<file path="src/rtl/mul_pkg.sv">
// Shared types and width helpers for the radix-4 Booth multiplier.
// Optional build macro understood by the multiplier: MUL_ADDEND_EN.
package mul_pkg;

  typedef enum logic [1:0] {
    IDLE,
    RUN,
    DONE
  } mul_state_t;

  typedef enum logic [2:0] {
    ZERO,
    POS1,
    POS2,
    NEG1,
    NEG2
  } booth_digit_t;

  // Extended operand width: even and at least n+1, so unsigned operands
  // stay non-negative once they are sign-interpreted by the Booth recoding.
  function automatic int mul_ext_width(input int n);
    return (n % 2 == 0) ? n + 2 : n + 1;
  endfunction

  // One radix-4 digit is retired per cycle.
  function automatic int mul_iters(input int n);
    return mul_ext_width(n) / 2;
  endfunction

endpackage

</file>
<file path="src/rtl/booth_recoder.sv">
// Radix-4 Booth recoder: maps an overlapping 3-bit multiplier group
// {y[2i+1], y[2i], y[2i-1]} to a signed digit in {-2,-1,0,+1,+2}.
module booth_recoder
  import mul_pkg::*;
(
  input  logic [2:0]   grp,
  output booth_digit_t digit
);

  // Standard Booth table.
  always_comb begin
    // NOTE: default assignment first so no path through the block leaves
    // the output unassigned, which would otherwise infer a latch.
    digit = ZERO;
    case (grp)
      3'b001, 3'b010: digit = POS1;
      3'b011:         digit = POS2;
      3'b100:         digit = NEG2;
      3'b101, 3'b110: digit = NEG1;
      default:        digit = ZERO;
    endcase
  end

endmodule

</file>
<file path="src/rtl/booth_multiplier.sv">
// Sequential radix-4 Booth multiplier, one digit per cycle, start/done
// handshake. Produces the full 2N-bit product of x and y, signed or unsigned.
// Optional build macro: MUL_ADDEND_EN adds port a and computes x*y + a.
module booth_multiplier
  import mul_pkg::*;
#(
  parameter int N = 8
) (
  input  logic           clk,
  input  logic           rst,
  input  logic           start,
  input  logic           signedInput,
  input  logic [N-1:0]   x,
  input  logic [N-1:0]   y,
`ifdef MUL_ADDEND_EN
  input  logic [N-1:0]   a,
`endif
  output logic [2*N-1:0] p,
  output logic           busy,
  output logic           done,
  output logic           ovf
);

  localparam int M  = mul_ext_width(N);
  localparam int K  = mul_iters(N);
  localparam int CW = $clog2(K + 1);
  // High accumulator half: M+1 bits of partial product plus one guard bit.
  localparam int AW = M + 2;

  mul_state_t     state_q, state_d;
  logic [M-1:0]   x_q, x_d;
  logic [AW-1:0]  hi_q, hi_d;
  logic [M-1:0]   lo_q, lo_d;
  logic           ym1_q, ym1_d;
  logic [CW-1:0]  cnt_q, cnt_d;
  logic           sgn_q, sgn_d;
  logic [2*N-1:0] p_q, p_d;
  logic           busy_q, busy_d;
  logic           done_q, done_d;
  logic           ovf_q, ovf_d;

  booth_digit_t    digit;
  logic [M:0]      pp_mag;
  logic [M:0]      pp;
  logic            pp_neg;
  logic [AW-1:0]   sum;
  logic [AW+M-1:0] pair_next;
  logic [AW-1:0]   preload;

  // The low two multiplier bits plus the bit shifted out last cycle.
  booth_recoder u_recoder (
    .grp   ({lo_q[1:0], ym1_q}),
    .digit (digit)
  );

  // Result does not fit back into N bits of the selected signedness.
  function automatic logic ovf_of(input logic [2*N-1:0] prod, input logic sgn);
    logic [N:0] top;
    top = prod[2*N-1:N-1];
    if (sgn) return !((&top) || !(|top));
    else     return |prod[2*N-1:N];
  endfunction

  // Select the digit multiple of x; negatives are the inverted magnitude
  // plus a carry-in of one, so no separate negation adder is needed.
  always_comb begin
    pp_mag = '0;
    pp_neg = 1'b0;
    case (digit)
      POS1: pp_mag = {x_q[M-1], x_q};
      POS2: pp_mag = {x_q, 1'b0};
      NEG1: begin pp_mag = {x_q[M-1], x_q}; pp_neg = 1'b1; end
      NEG2: begin pp_mag = {x_q, 1'b0};     pp_neg = 1'b1; end
      default: begin pp_mag = '0; pp_neg = 1'b0; end
    endcase
    pp        = pp_mag ^ {(M + 1){pp_neg}};
    sum       = hi_q + {pp[M], pp} + AW'(pp_neg);
    pair_next = {{2{sum[AW-1]}}, sum, lo_q[M-1:2]};
  end

  // Initial high half of the accumulator: the addend in product alignment,
  // or zero when the addend is not built in.
  always_comb begin
`ifdef MUL_ADDEND_EN
    preload = signedInput ? {{(AW - N){a[N-1]}}, a} : {{(AW - N){1'b0}}, a};
`else
    preload = '0;
`endif
  end

  // Next-state and datapath update for the IDLE/RUN/DONE handshake.
  always_comb begin
    state_d = state_q;
    x_d     = x_q;
    hi_d    = hi_q;
    lo_d    = lo_q;
    ym1_d   = ym1_q;
    cnt_d   = cnt_q;
    sgn_d   = sgn_q;
    p_d     = p_q;
    busy_d  = busy_q;
    done_d  = done_q;
    ovf_d   = ovf_q;
    case (state_q)
      IDLE, DONE: begin
        if (start) begin
          sgn_d   = signedInput;
          x_d     = signedInput ? {{(M - N){x[N-1]}}, x} : {{(M - N){1'b0}}, x};
          lo_d    = signedInput ? {{(M - N){y[N-1]}}, y} : {{(M - N){1'b0}}, y};
          ym1_d   = 1'b0;
          hi_d    = preload;
          cnt_d   = CW'(K);
          state_d = RUN;
          busy_d  = 1'b1;
          done_d  = 1'b0;
        end
      end
      RUN: begin
        hi_d  = pair_next[AW+M-1:M];
        lo_d  = pair_next[M-1:0];
        ym1_d = lo_q[1];
        cnt_d = cnt_q - CW'(1);
        if (cnt_q == CW'(1)) begin
          p_d     = pair_next[2*N-1:0];
          ovf_d   = ovf_of(pair_next[2*N-1:0], sgn_q);
          state_d = DONE;
          busy_d  = 1'b0;
          done_d  = 1'b1;
        end
      end
      default: begin
        state_d = IDLE;
        busy_d  = 1'b0;
        done_d  = 1'b0;
      end
    endcase
  end

  // State and registered outputs; reset aborts any operation in flight.
  always_ff @(posedge clk or negedge rst) begin
    if (!rst) begin
      state_q <= IDLE;
      x_q     <= '0;
      hi_q    <= '0;
      lo_q    <= '0;
      ym1_q   <= 1'b0;
      cnt_q   <= '0;
      sgn_q   <= 1'b0;
      p_q     <= '0;
      busy_q  <= 1'b0;
      done_q  <= 1'b0;
      ovf_q   <= 1'b0;
    end else begin
      // NOTE: non-blocking assignments so every flop samples the values
      // from before this edge, independent of statement order.
      state_q <= state_d;
      x_q     <= x_d;
      hi_q    <= hi_d;
      lo_q    <= lo_d;
      ym1_q   <= ym1_d;
      cnt_q   <= cnt_d;
      sgn_q   <= sgn_d;
      p_q     <= p_d;
      busy_q  <= busy_d;
      done_q  <= done_d;
      ovf_q   <= ovf_d;
    end
  end

  assign p    = p_q;
  assign busy = busy_q;
  assign done = done_q;
  assign ovf  = ovf_q;

endmodule
</file>
<file path="config.mk">
export PLATFORM = asap7
export DESIGN_NAME = booth_multiplier
export DESIGN_NICKNAME = d
export VERILOG_FILES = /design/src/rtl/mul_pkg.sv /design/src/rtl/booth_recoder.sv /design/src/rtl/booth_multiplier.sv
export SDC_FILE = /design/constraint.sdc
export NUM_CORES = 1
export LEC_CHECK = 0
export ABC_AREA = 1
export BUFFER_PORTS_ARGS = -buffer_cell BUFx2_ASAP7_75t_R
export CORE_ASPECT_RATIO = 0.7
export CORE_MARGIN = 1
export CORE_UTILIZATION = 45
export CORNER = TC
export DETAILED_ROUTE_END_ITERATION = 10
export GPL_TIMING_DRIVEN = 0
export PLACE_DENSITY = 0.68
export SLEW_MARGIN = 15
export SYNTH_ARGS = -nofsm -noshare
export SYNTH_HDL_FRONTEND = slang
export SYNTH_SLANG_ARGS = --single-unit
</file>
<file path="constraint.sdc">
# times in ps, capacitances in fF
create_clock -name clk -period 580 [get_ports clk]
set_input_delay 0 -clock clk [delete_from_list [all_inputs] [get_ports clk]]
set_output_delay 0 -clock clk [all_outputs]
set_load 2 [all_outputs]
</file>
Word-level counts from Yosys, hierarchy flattened:

Cells that the tools add are included.

* register bits after elaboration: 58
* word-level logic and storage cells: 70
* input bits: 20
* output and inout bits: 19

* eq/ne operators: 15
* multiplexer cells: 22
* reductions and logical operators: 18
* add/subtract/negate cells: 3
* bitwise operators: 1

Operator list (number)
* $mux W10: 3
* $pmux W12 S2: 1
* $pmux W11 S2: 1
* $pmux W10 S2: 1
* $add A12 B1 Y12: 1
* $add A12 B12 Y12: 1
* $eq A3 B2 Y1 const B: 4
* $eq A3 B3 Y1 const B: 4
* $mux W12: 1
* $pmux W3 S4: 1
* $reduce_or A2 Y1: 6
* $xor A11 B11 Y11: 1
* $eq A3 B1 Y1 const B: 3
* $reduce_and A9 Y1: 1
* $reduce_or A9 Y1: 1
* $reduce_and A2 Y1: 4
* $reduce_or A8 Y1: 1
* $mux W1: 6
* $pmux W1 S2: 3
* $pmux W3 S2: 1
* $mux W2: 2
* $ne A2 B2 Y1 const B: 2
* $pmux W2 S2: 1
* $mux W3: 1
* other kinds (7): 8

Longest topological paths before layout:

Gate-level depths: netlist of run 1.

* word-level depth: 14
* gate-level depth with buffers: 19
* depth with buffers taken out: 18

By module:

Synthesis of run 1 repeated with hierarchy kept, for this count alone.

* cells, all modules: 385
* area, all modules: 50.768 um^2

By module, submodules not included
* booth_multiplier: instances 1, seq. area each 19.712 um^2, area an instance 50.141 um^2, cells an instance 378
* booth_recoder: instances 1, seq. area each 0.000 um^2, area an instance 0.627 um^2, cells an instance 7

Worst setup path before layout of run 1:

No wires, ideal clock.

* path type: register to register
* from: reg lo_q[0]
* to: reg ovf_q, in the netlist ovf
* path buffers: 2
* clock period less this slack: 535.1 ps
* arrival: 526.4 ps
* setup time: 8.7 ps
* path slack: 44.9 ps
* stages on the path, launching flop included: 19
* data required time: 571.3 ps
* cell sequence: DFFASRHQNx1 BUFx6f NOR2x1 NOR2x2 BUFx2 XOR2x2 AND2x2 NOR2x1 AND2x2 AND3x1 AOI211x1 FAx1 OR4x1 AOI21x1 OAI21x1 NOR2x1 NAND2x1 OAI21x1 OAI21x1

* cells in the longest elaborated chain, start to end: 14
* elaborated cells on any way between the ends: 28
* classes of those cells: 2 x add/sub; 10 x eq/ne; 4 x mux; 1 x bitwise; 11 x reduce/logical

Ends and longest elaborated chain
* start, declared: line booth_multiplier.sv:33 `logic [M-1:0] lo_q, lo_d;`
* start signal, assigned: line booth_multiplier.sv:159 `lo_q <= lo_d;`
* $eq A3 B3 Y1, or another cell as far along: line booth_recoder.sv:15 `case (grp)`
* $reduce_or A2 Y1: line booth_recoder.sv:15
* $pmux W3 S4 *: line booth_recoder.sv:15
* $eq A3 B2 Y1, or another cell as far along: line booth_multiplier.sv:69 `case (digit)`
* $reduce_or A2 Y1 (no source line)
* $pmux W11 S2 / $mux W1 (equally long branches): line booth_multiplier.sv:69
* $xor A11 B11 Y11: line booth_multiplier.sv:76 `pp = pp_mag ^ {(M + 1){pp_neg}};`
* $add A12 B12 Y12: line booth_multiplier.sv:77 `sum = hi_q + {pp[M], pp} + AW'(pp_neg);`
* $add A12 B1 Y12 *: line booth_multiplier.sv:77
* via sum[7]: line booth_multiplier.sv:46 `logic [AW-1:0] sum;`
* $reduce_or A9 Y1: line booth_multiplier.sv:60 `if (sgn) return !((&top) || !(|top));`
* $logic_not A1 Y1: line booth_multiplier.sv:60
* $logic_or A1 B1 Y1: line booth_multiplier.sv:60
* $logic_not A1 Y1: line booth_multiplier.sv:60
* $mux W1 *: line booth_multiplier.sv:60
* end signal, assigned: line booth_multiplier.sv:166 `ovf_q <= ovf_d;`
* end, declared: line booth_multiplier.sv:40 `logic ovf_q, ovf_d;`

Mark *: on every way through the listed nets, which the timed path passes. The rest lies on a longest branch.
A chain may end at the register's enable or synchronous reset.

Worst setup path after layout of run 1:

Ends and elaborated chain as after synthesis.

==> flow_metrics.py, run 1 <==
metrics = {
    "critical_path": {
        "r2r-end": "ovf",
        "critical-path-max-stage-delay_ps": 65,
        "path_common_cell": "OAI21x1",
        "crit_path_end_kind": "flip-flop",
        "cp_data_arrival_time_ps": 614,
        "r2r_slack_ps": 22,
        "crit_start": "lo_q[0]",
        "critPathKind": "flip-flop to flip-flop",
        "critical_path_required_ps": 636,
        "crit_fanout": 7,
        "r2r_start": "lo_q[0]",
        "reg2reg_depth": 20,
        "crit_chain": "BUFx6f -> AND2x2 -> OAI21x1 -> INVx1 -> AO22x1 -> XOR2x2 -> AND2x2 -> NOR2x1 -> AND2x2 -> AND3x1 -> AOI211x1 -> FAx1 -> BUFx3 -> OR4x1 -> AOI21x1 -> OAI21x1 -> NOR2x1 -> NAND2x1 -> OAI21x1 -> OAI21x1",
        "setup.worst_path.start_class": "flip-flop",
        "cpMaxStageDelayCell": "DFFASRHQNx1",
    },
    "global_routing": {
        "grt_first_pass_wirelength_um": 1731,
        "grt_use_total_pct": 8.262,
        "grt_max_degree": 53,
        "grt_pass1_vias": 3580,
        "globalRoute.totalOverflow": 0,
    },
    "layout": {
        "fill_cells": 591,
        "synthToLayoutAreaGrowth_pct": 21.48,
        "nets": 561,
        "final_cell_mix": "96 x BUFx2, 70 x INVx1, 52 x DFFASRHQNx1, 52 x TIEHIx1, 36 x AND3x1",
        "final_common_cell": "BUFx2",
        "drive_gt1_share_pct": 26.72,
        "instances_no_fill": 603,
        "n_antenna_cell": 0,
    },
    "placement": {
        "dp_hpwl_um": 824.6,
        "globalplace.congestion": 0.5367,
        "io_buffers": 38,
        "dp.cells": 549,
    },
    "sta": {
        "max_freq_ghz": 1.793,
        "fin_crit_ps": 557.9,
        "tightest_slew_ps": 241.4,
        "hold_violations": 14,
        "slew_headroom_pct": 24.57,
        "finalMaxSlewViolations": 0,
        "layout_worst_path_cycle_share_pct": 96.18,
        "rsz0062_at_grt": "no",
        "fin_skew_ps": 4.147,
        "setup_viol": 0,
        "holdWs_ps": -9.965,
    },
    "outcome": {
        "violations": "hold timing",
        "status": "finished with violations",
    },
    "floorplan": {
        "core_area_um2": 110.1,
        "dieHeight_um": 10.97,
        "rows": 32,
        "die_width_um": 14.81,
        "io_pins": 39,
        "start_util_pct": 46.97,
        "die_area_um2": 162.5,
    },
    "drt": {
        "viasPerCell": 6.637,
        "ant_nets": 0,
        "totalWireLength_um": 1054,
        "drt_iter0_markers": 125,
        "dr.pass1.iters": 3,
        "post-route-drc-count": 0,
        "wl_per_cell_um": 1.748,
        "vias": 4002,
    },
    "yosys": {
        "synth-seq-cells": 52,
        "ys_seq_area_share_pct": 38.12,
        "netlist_instances": 396,
        "syn_avg_cell_area_um2": 0.1306,
        "yosysWarnings": 1,
        "yosysUniqueCellTypes": 31,
        "netlist_area_um2": 51.72,
    },
    "run": {
        "drv_cap": 0,
    },
    "clocking": {
        "clk_pin_slew_worst_paths_ps": 34,
        "clock_sinks": 52,
        "insertion_delay_ps": 59,
        "cts_tree": "done",
        "cts_root_buffer": "BUFx4",
        "clockBufferDepth": 2,
        "cts-buffers-inserted": 5,
        "htreeDepth": 2,
    },
    "hold_path": {
        "min_path_type": "input port to asynchronous set/reset pin",
    },
}
-- synth_stat cells (all sizes together) --
master / number / share of area [%]
AND2: 10 / 1.7
AND3: 36 / 6.1
AND4: 1 / 0.20
AO21: 34 / 5.8
AO22: 5 / 1.3
AO221: 10 / 2.8
AO32: 9 / 2.0
AOI21: 27 / 6.1
AOI211: 2 / 0.68
BUF: 18 / 2.9
DFFASRHQN: 52 / 38
FA: 3 / 1.2
INV: 71 / 6.1
MAJ: 1 / 0.25
NAND2: 24 / 4.4
NAND3: 8 / 2.5
NOR2: 33 / 5.7
NOR3: 1 / 0.31
OA21: 4 / 0.79
OAI21: 29 / 6.5
OR2: 2 / 0.34
OR3: 2 / 0.34
OR4: 1 / 0.20
TIEHI: 1 / 0.085
XNOR2: 2 / 0.62
XOR2: 10 / 3.1
-- critical path, delay by kind of cell, from the launching register on --
kind / cells / cell delay [ps]
adder cells (fa/ha/maj): 1 / 49
AND/OR/NAND/NOR: 8 / 200
flip-flops: 1 / 65
buffers and inverters: 3 / 73
XOR/XNOR: 1 / 32
AO/OA/AOI/OAI: 7 / 133
-- routing by layer --
| metal | vias up | share of wire (%) | global-route usage [%] | routed length, um |
|---|---|---|---|---|
| M1 | 1540 | - | - | - |
| M2 | 2197 | 42 | 21.75 | 440 |
| M3 | 241 | 45 | 14.91 | 475 |
| M4 | 24 | 11 | 2.529 | 118 |
| M5 | 0 | 1.9 | 1.450 | 20 |
| M6 | 0 | 0 | 0 | 0 |
| M7 | - | 0 | 0 | 0 |
-- registers in the layout (all words and copies together) (netlist names) --
signal / cells
done: 1
hi_q: 9
ym1_q: 1
lo_q: 10
p: 16
busy: 1
ovf: 1
x_q: 9
sgn_q: 1
cnt_q: 3
-- per-stage QoR --
| step | worst slack [ps] | hold WS (ps) | setup TNS [ps] | utilization, % | cell area, um2 |
|---|---|---|---|---|---|
| 3_5_place_dp | -4.115 | 25.66 | -4.115 | 53.20 | 58.58 |
| 2_1_floorplan | 44.92 | -21.16 | 0 | - | 53.95 |
| 3_3_place_gp | -1.628 | 24.91 | -1.628 | 53.20 | 58.58 |
| 4_1_cts | 18.41 | 1.421 | 0 | 57.04 | 62.81 |
| 5_1_grt | 6.830 | 0.5429 | 0 | 57.06 | 62.83 |
| 6_report | 22.14 | -9.965 | 0 | 57.06 | 62.83 |
-- worst max path at each step --
stage / endpoint / slack [ps]
2_1_floorplan: ovf / 45
4_1_cts: ovf / 18
5_1_grt: ovf / 7
3_3_place_gp: ovf / -2
3_5_place_dp: ovf / -4
6_report: ovf / 22
-- kinds of logic after synthesis --
group | share of synthesized area, %
AOI/OAI and AO/OA | 25.97
other | 0.08458
DFF | 38.12
xor gates and xnor gates | 3.721
buffers and inverters | 8.937
and+or+nand+nor | 21.74
adders and majority gates | 1.438
-- repair_timing --
item                                   4_1_cts  5_1_grt
pin swaps                                    1        0
setup endpoints to repair                    1        1
hold buffers                                45        0
setup buffers                                1        0
endpoints found under the hold margin       73        0
resized for setup                            0        1
-- cell type report --
| class | count | area [um2] | area share (%) |
|---|---|---|---|
| Inverter | 71 | 3.135 | 4.990 |
| Multi-Input combinational cell | 254 | 27.34 | 43.51 |
| Sequential cell | 52 | 19.71 | 31.38 |
| Tap cell | 64 | 1.866 | 2.971 |
| Tie cell | 52 | 2.274 | 3.620 |
| Timing Repair Buffer | 84 | 6.138 | 9.770 |
| Buffer | 18 | 1.502 | 2.390 |
| Clock inverter | 2 | 0.1750 | 0.2785 |
| Clock buffer | 6 | 0.6853 | 1.091 |
Power of run 1 is not shown: default switching activity piles up to over one toggle a cycle in this logic, so the estimate is an artifact.
==> run 2: changes to the inputs <==
--- a/config.mk
+++ b/config.mk
@@ -12,7 +12,6 @@
 export CORE_UTILIZATION = 45
 export CORNER = TC
 export DETAILED_ROUTE_END_ITERATION = 10
-export GPL_TIMING_DRIVEN = 0
 export PLACE_DENSITY = 0.68
 export SLEW_MARGIN = 15
 export SYNTH_ARGS = -nofsm -noshare
==> flow_metrics.py, run 2 (synthesis results as in run 1) <==
metrics = {
    "clocking": {
        "clockBufferDepth": 2,
        "clock_sinks": 52,
        "clk_pin_slew_worst_paths_ps": 28,
        "cts_root_buffer": "BUFx4",
        "cts_tree": "done",
        "cts-buffers-inserted": 5,
        "insertion_delay_ps": 60,
        "ctsResizeCount": 0,
        "htreeDepth": 2,
    },
    "outcome": {
        "status": "complete, no violations",
    },
    "critical_path": {
        "critPathKind": "flip-flop to flip-flop",
        "cp_data_arrival_time_ps": 608,
        "critical_path_required_ps": 634,
        "crit_path_end_kind": "flip-flop",
        "crit_fanout": 9,
        "setup.worst_path.start_class": "flip-flop",
    },
    "layout": {
        "synthToLayoutAreaGrowth_pct": 20.67,
        "final_common_cell": "BUFx2",
        "n_antenna_cell": 0,
        "fin_area_um2": 62.40,
        "final_cell_mix": "92 x BUFx2, 70 x INVx1, 52 x DFFASRHQNx1, 52 x TIEHIx1, 36 x AND3x1",
        "nets": 556,
        "instances_no_fill": 598,
        "drive_gt1_share_pct": 26.03,
        "largest_reg_flops": 16,
    },
    "drt": {
        "post-route-drc-count": 0,
        "ant_nets": 0,
        "drt_iter0_markers": 104,
        "viasPerCell": 6.569,
        "wl_m4_um": 114,
        "wl_per_cell_um": 1.746,
        "dr.pass1.iters": 4,
        "vias": 3928,
        "wl_m3_um": 498,
        "wl_m2_um": 411,
        "totalWireLength_um": 1044,
    },
    "sta": {
        "tightest_slew_ps": 238.0,
        "layout_worst_path_cycle_share_pct": 95.56,
        "max_freq_ghz": 1.804,
        "fin_skew_ps": 5.006,
        "fin_crit_ps": 554.3,
        "setup_viol": 0,
        "slew_headroom_pct": 25.63,
        "finalMaxSlewViolations": 0,
        "hold_violations": 0,
        "worst_slack_ps": 25.73,
    },
    "placement": {
        "globalplace.congestion": 0.5332,
        "pre_cts_ws_ps": 11.65,
        "io_buffers": 38,
        "dp_hpwl_um": 796.9,
        "placed_area_um2": 57.45,
        "dp.cells": 535,
    },
    "global_routing": {
        "globalRoute.totalOverflow": 0,
        "grt_max_degree": 53,
        "grt_pass1_vias": 3617,
        "grt_use_total_pct": 8.279,
        "grt_first_pass_wirelength_um": 1743,
    },
    "run": {
        "drv_cap": 0,
    },
    "floorplan": {
        "die_width_um": 14.81,
        "dieHeight_um": 10.97,
        "core_area_um2": 110.1,
        "io_pins": 39,
        "rows": 32,
        "die_area_um2": 162.5,
        "start_util_pct": 46.97,
    },
    "hold_path": {
        "min_path_type": "input port to flip-flop",
    },
}
-- run 2: cell count changes in the layout (fill, tap and decap cells not counted), sizes merged --
| cell | change |
|---|---|
| BUF | -4 |
| INV | -1 |
-- run 2: final timing paths --
kind                               start       end  slack [ps]  cells after the start
worst max-delay path               ym1_q       ovf          26                     17
worst min-delay path               start    x_q[7]           5                      4
worst max register to register     ym1_q       ovf          26                     17
worst min register to register  cnt_q[1]  cnt_q[1]          59                      1
max in group asynchronous            rst      p[9]         482                      4
min in group asynchronous            rst      p[8]          10                      3
-- run 2: critical path: stages (launching register included) --
cell         delay (ps)
DFFASRHQNx1          93
XOR2x2               67
AO22x1               35
XOR2x2               30
AND2x2               23
NOR2x1               26
AND2x2               34
AND3x1               27
AOI211x1             14
FAx1                 52
BUFx3                27
OR4x1                41
AOI21x1              17
OAI21x1              14
NOR2x1               12
NAND2x1              11
OAI21x1              14
OAI21x1              11
-- run 2: routing by layer --
| layer | GRT usage (%) | up-vias | part of all wire [%] |
|---|---|---|---|
| M7 | 0 | - | 0 |
| M6 | 0 | 0 | 0.29 |
| M5 | 1.322 | 2 | 1.5 |
| M4 | 2.504 | 25 | 11 |
| M3 | 15.36 | 225 | 48 |
| M2 | 21.46 | 2145 | 39 |
| M1 | - | 1531 | - |
-- run 2: layout make-up --
cell class                 instances  area, um2
clock buffer                       7     0.8602
clock inverter                     1    0.07290
fill                             619      47.71
inverter                          71      3.135
multi-input combinational        254      27.34
sequential                        52      19.71
tap                               64      1.866
tie                               52      2.274
timing repair buffer              97      7.144
-- run 2: repair_timing --
action,in CTS,in global routing
endpoints found under the setup margin,0,1
endpoints found under the hold margin,73,0
hold buffers,54,0
setup buffers,0,1
-- run 2: through the flow --
step           hold slack [ps]  TNS (ps)  util (%)
2_1_floorplan           -21.16         0         -
3_3_place_gp             24.74         0     52.17
3_5_place_dp             26.03         0     52.17
4_1_cts                  3.338         0     56.59
5_1_grt                  4.161   -0.4722     56.67
6_report                 4.622         0     56.67
Power of run 2 is left out for the same reason.
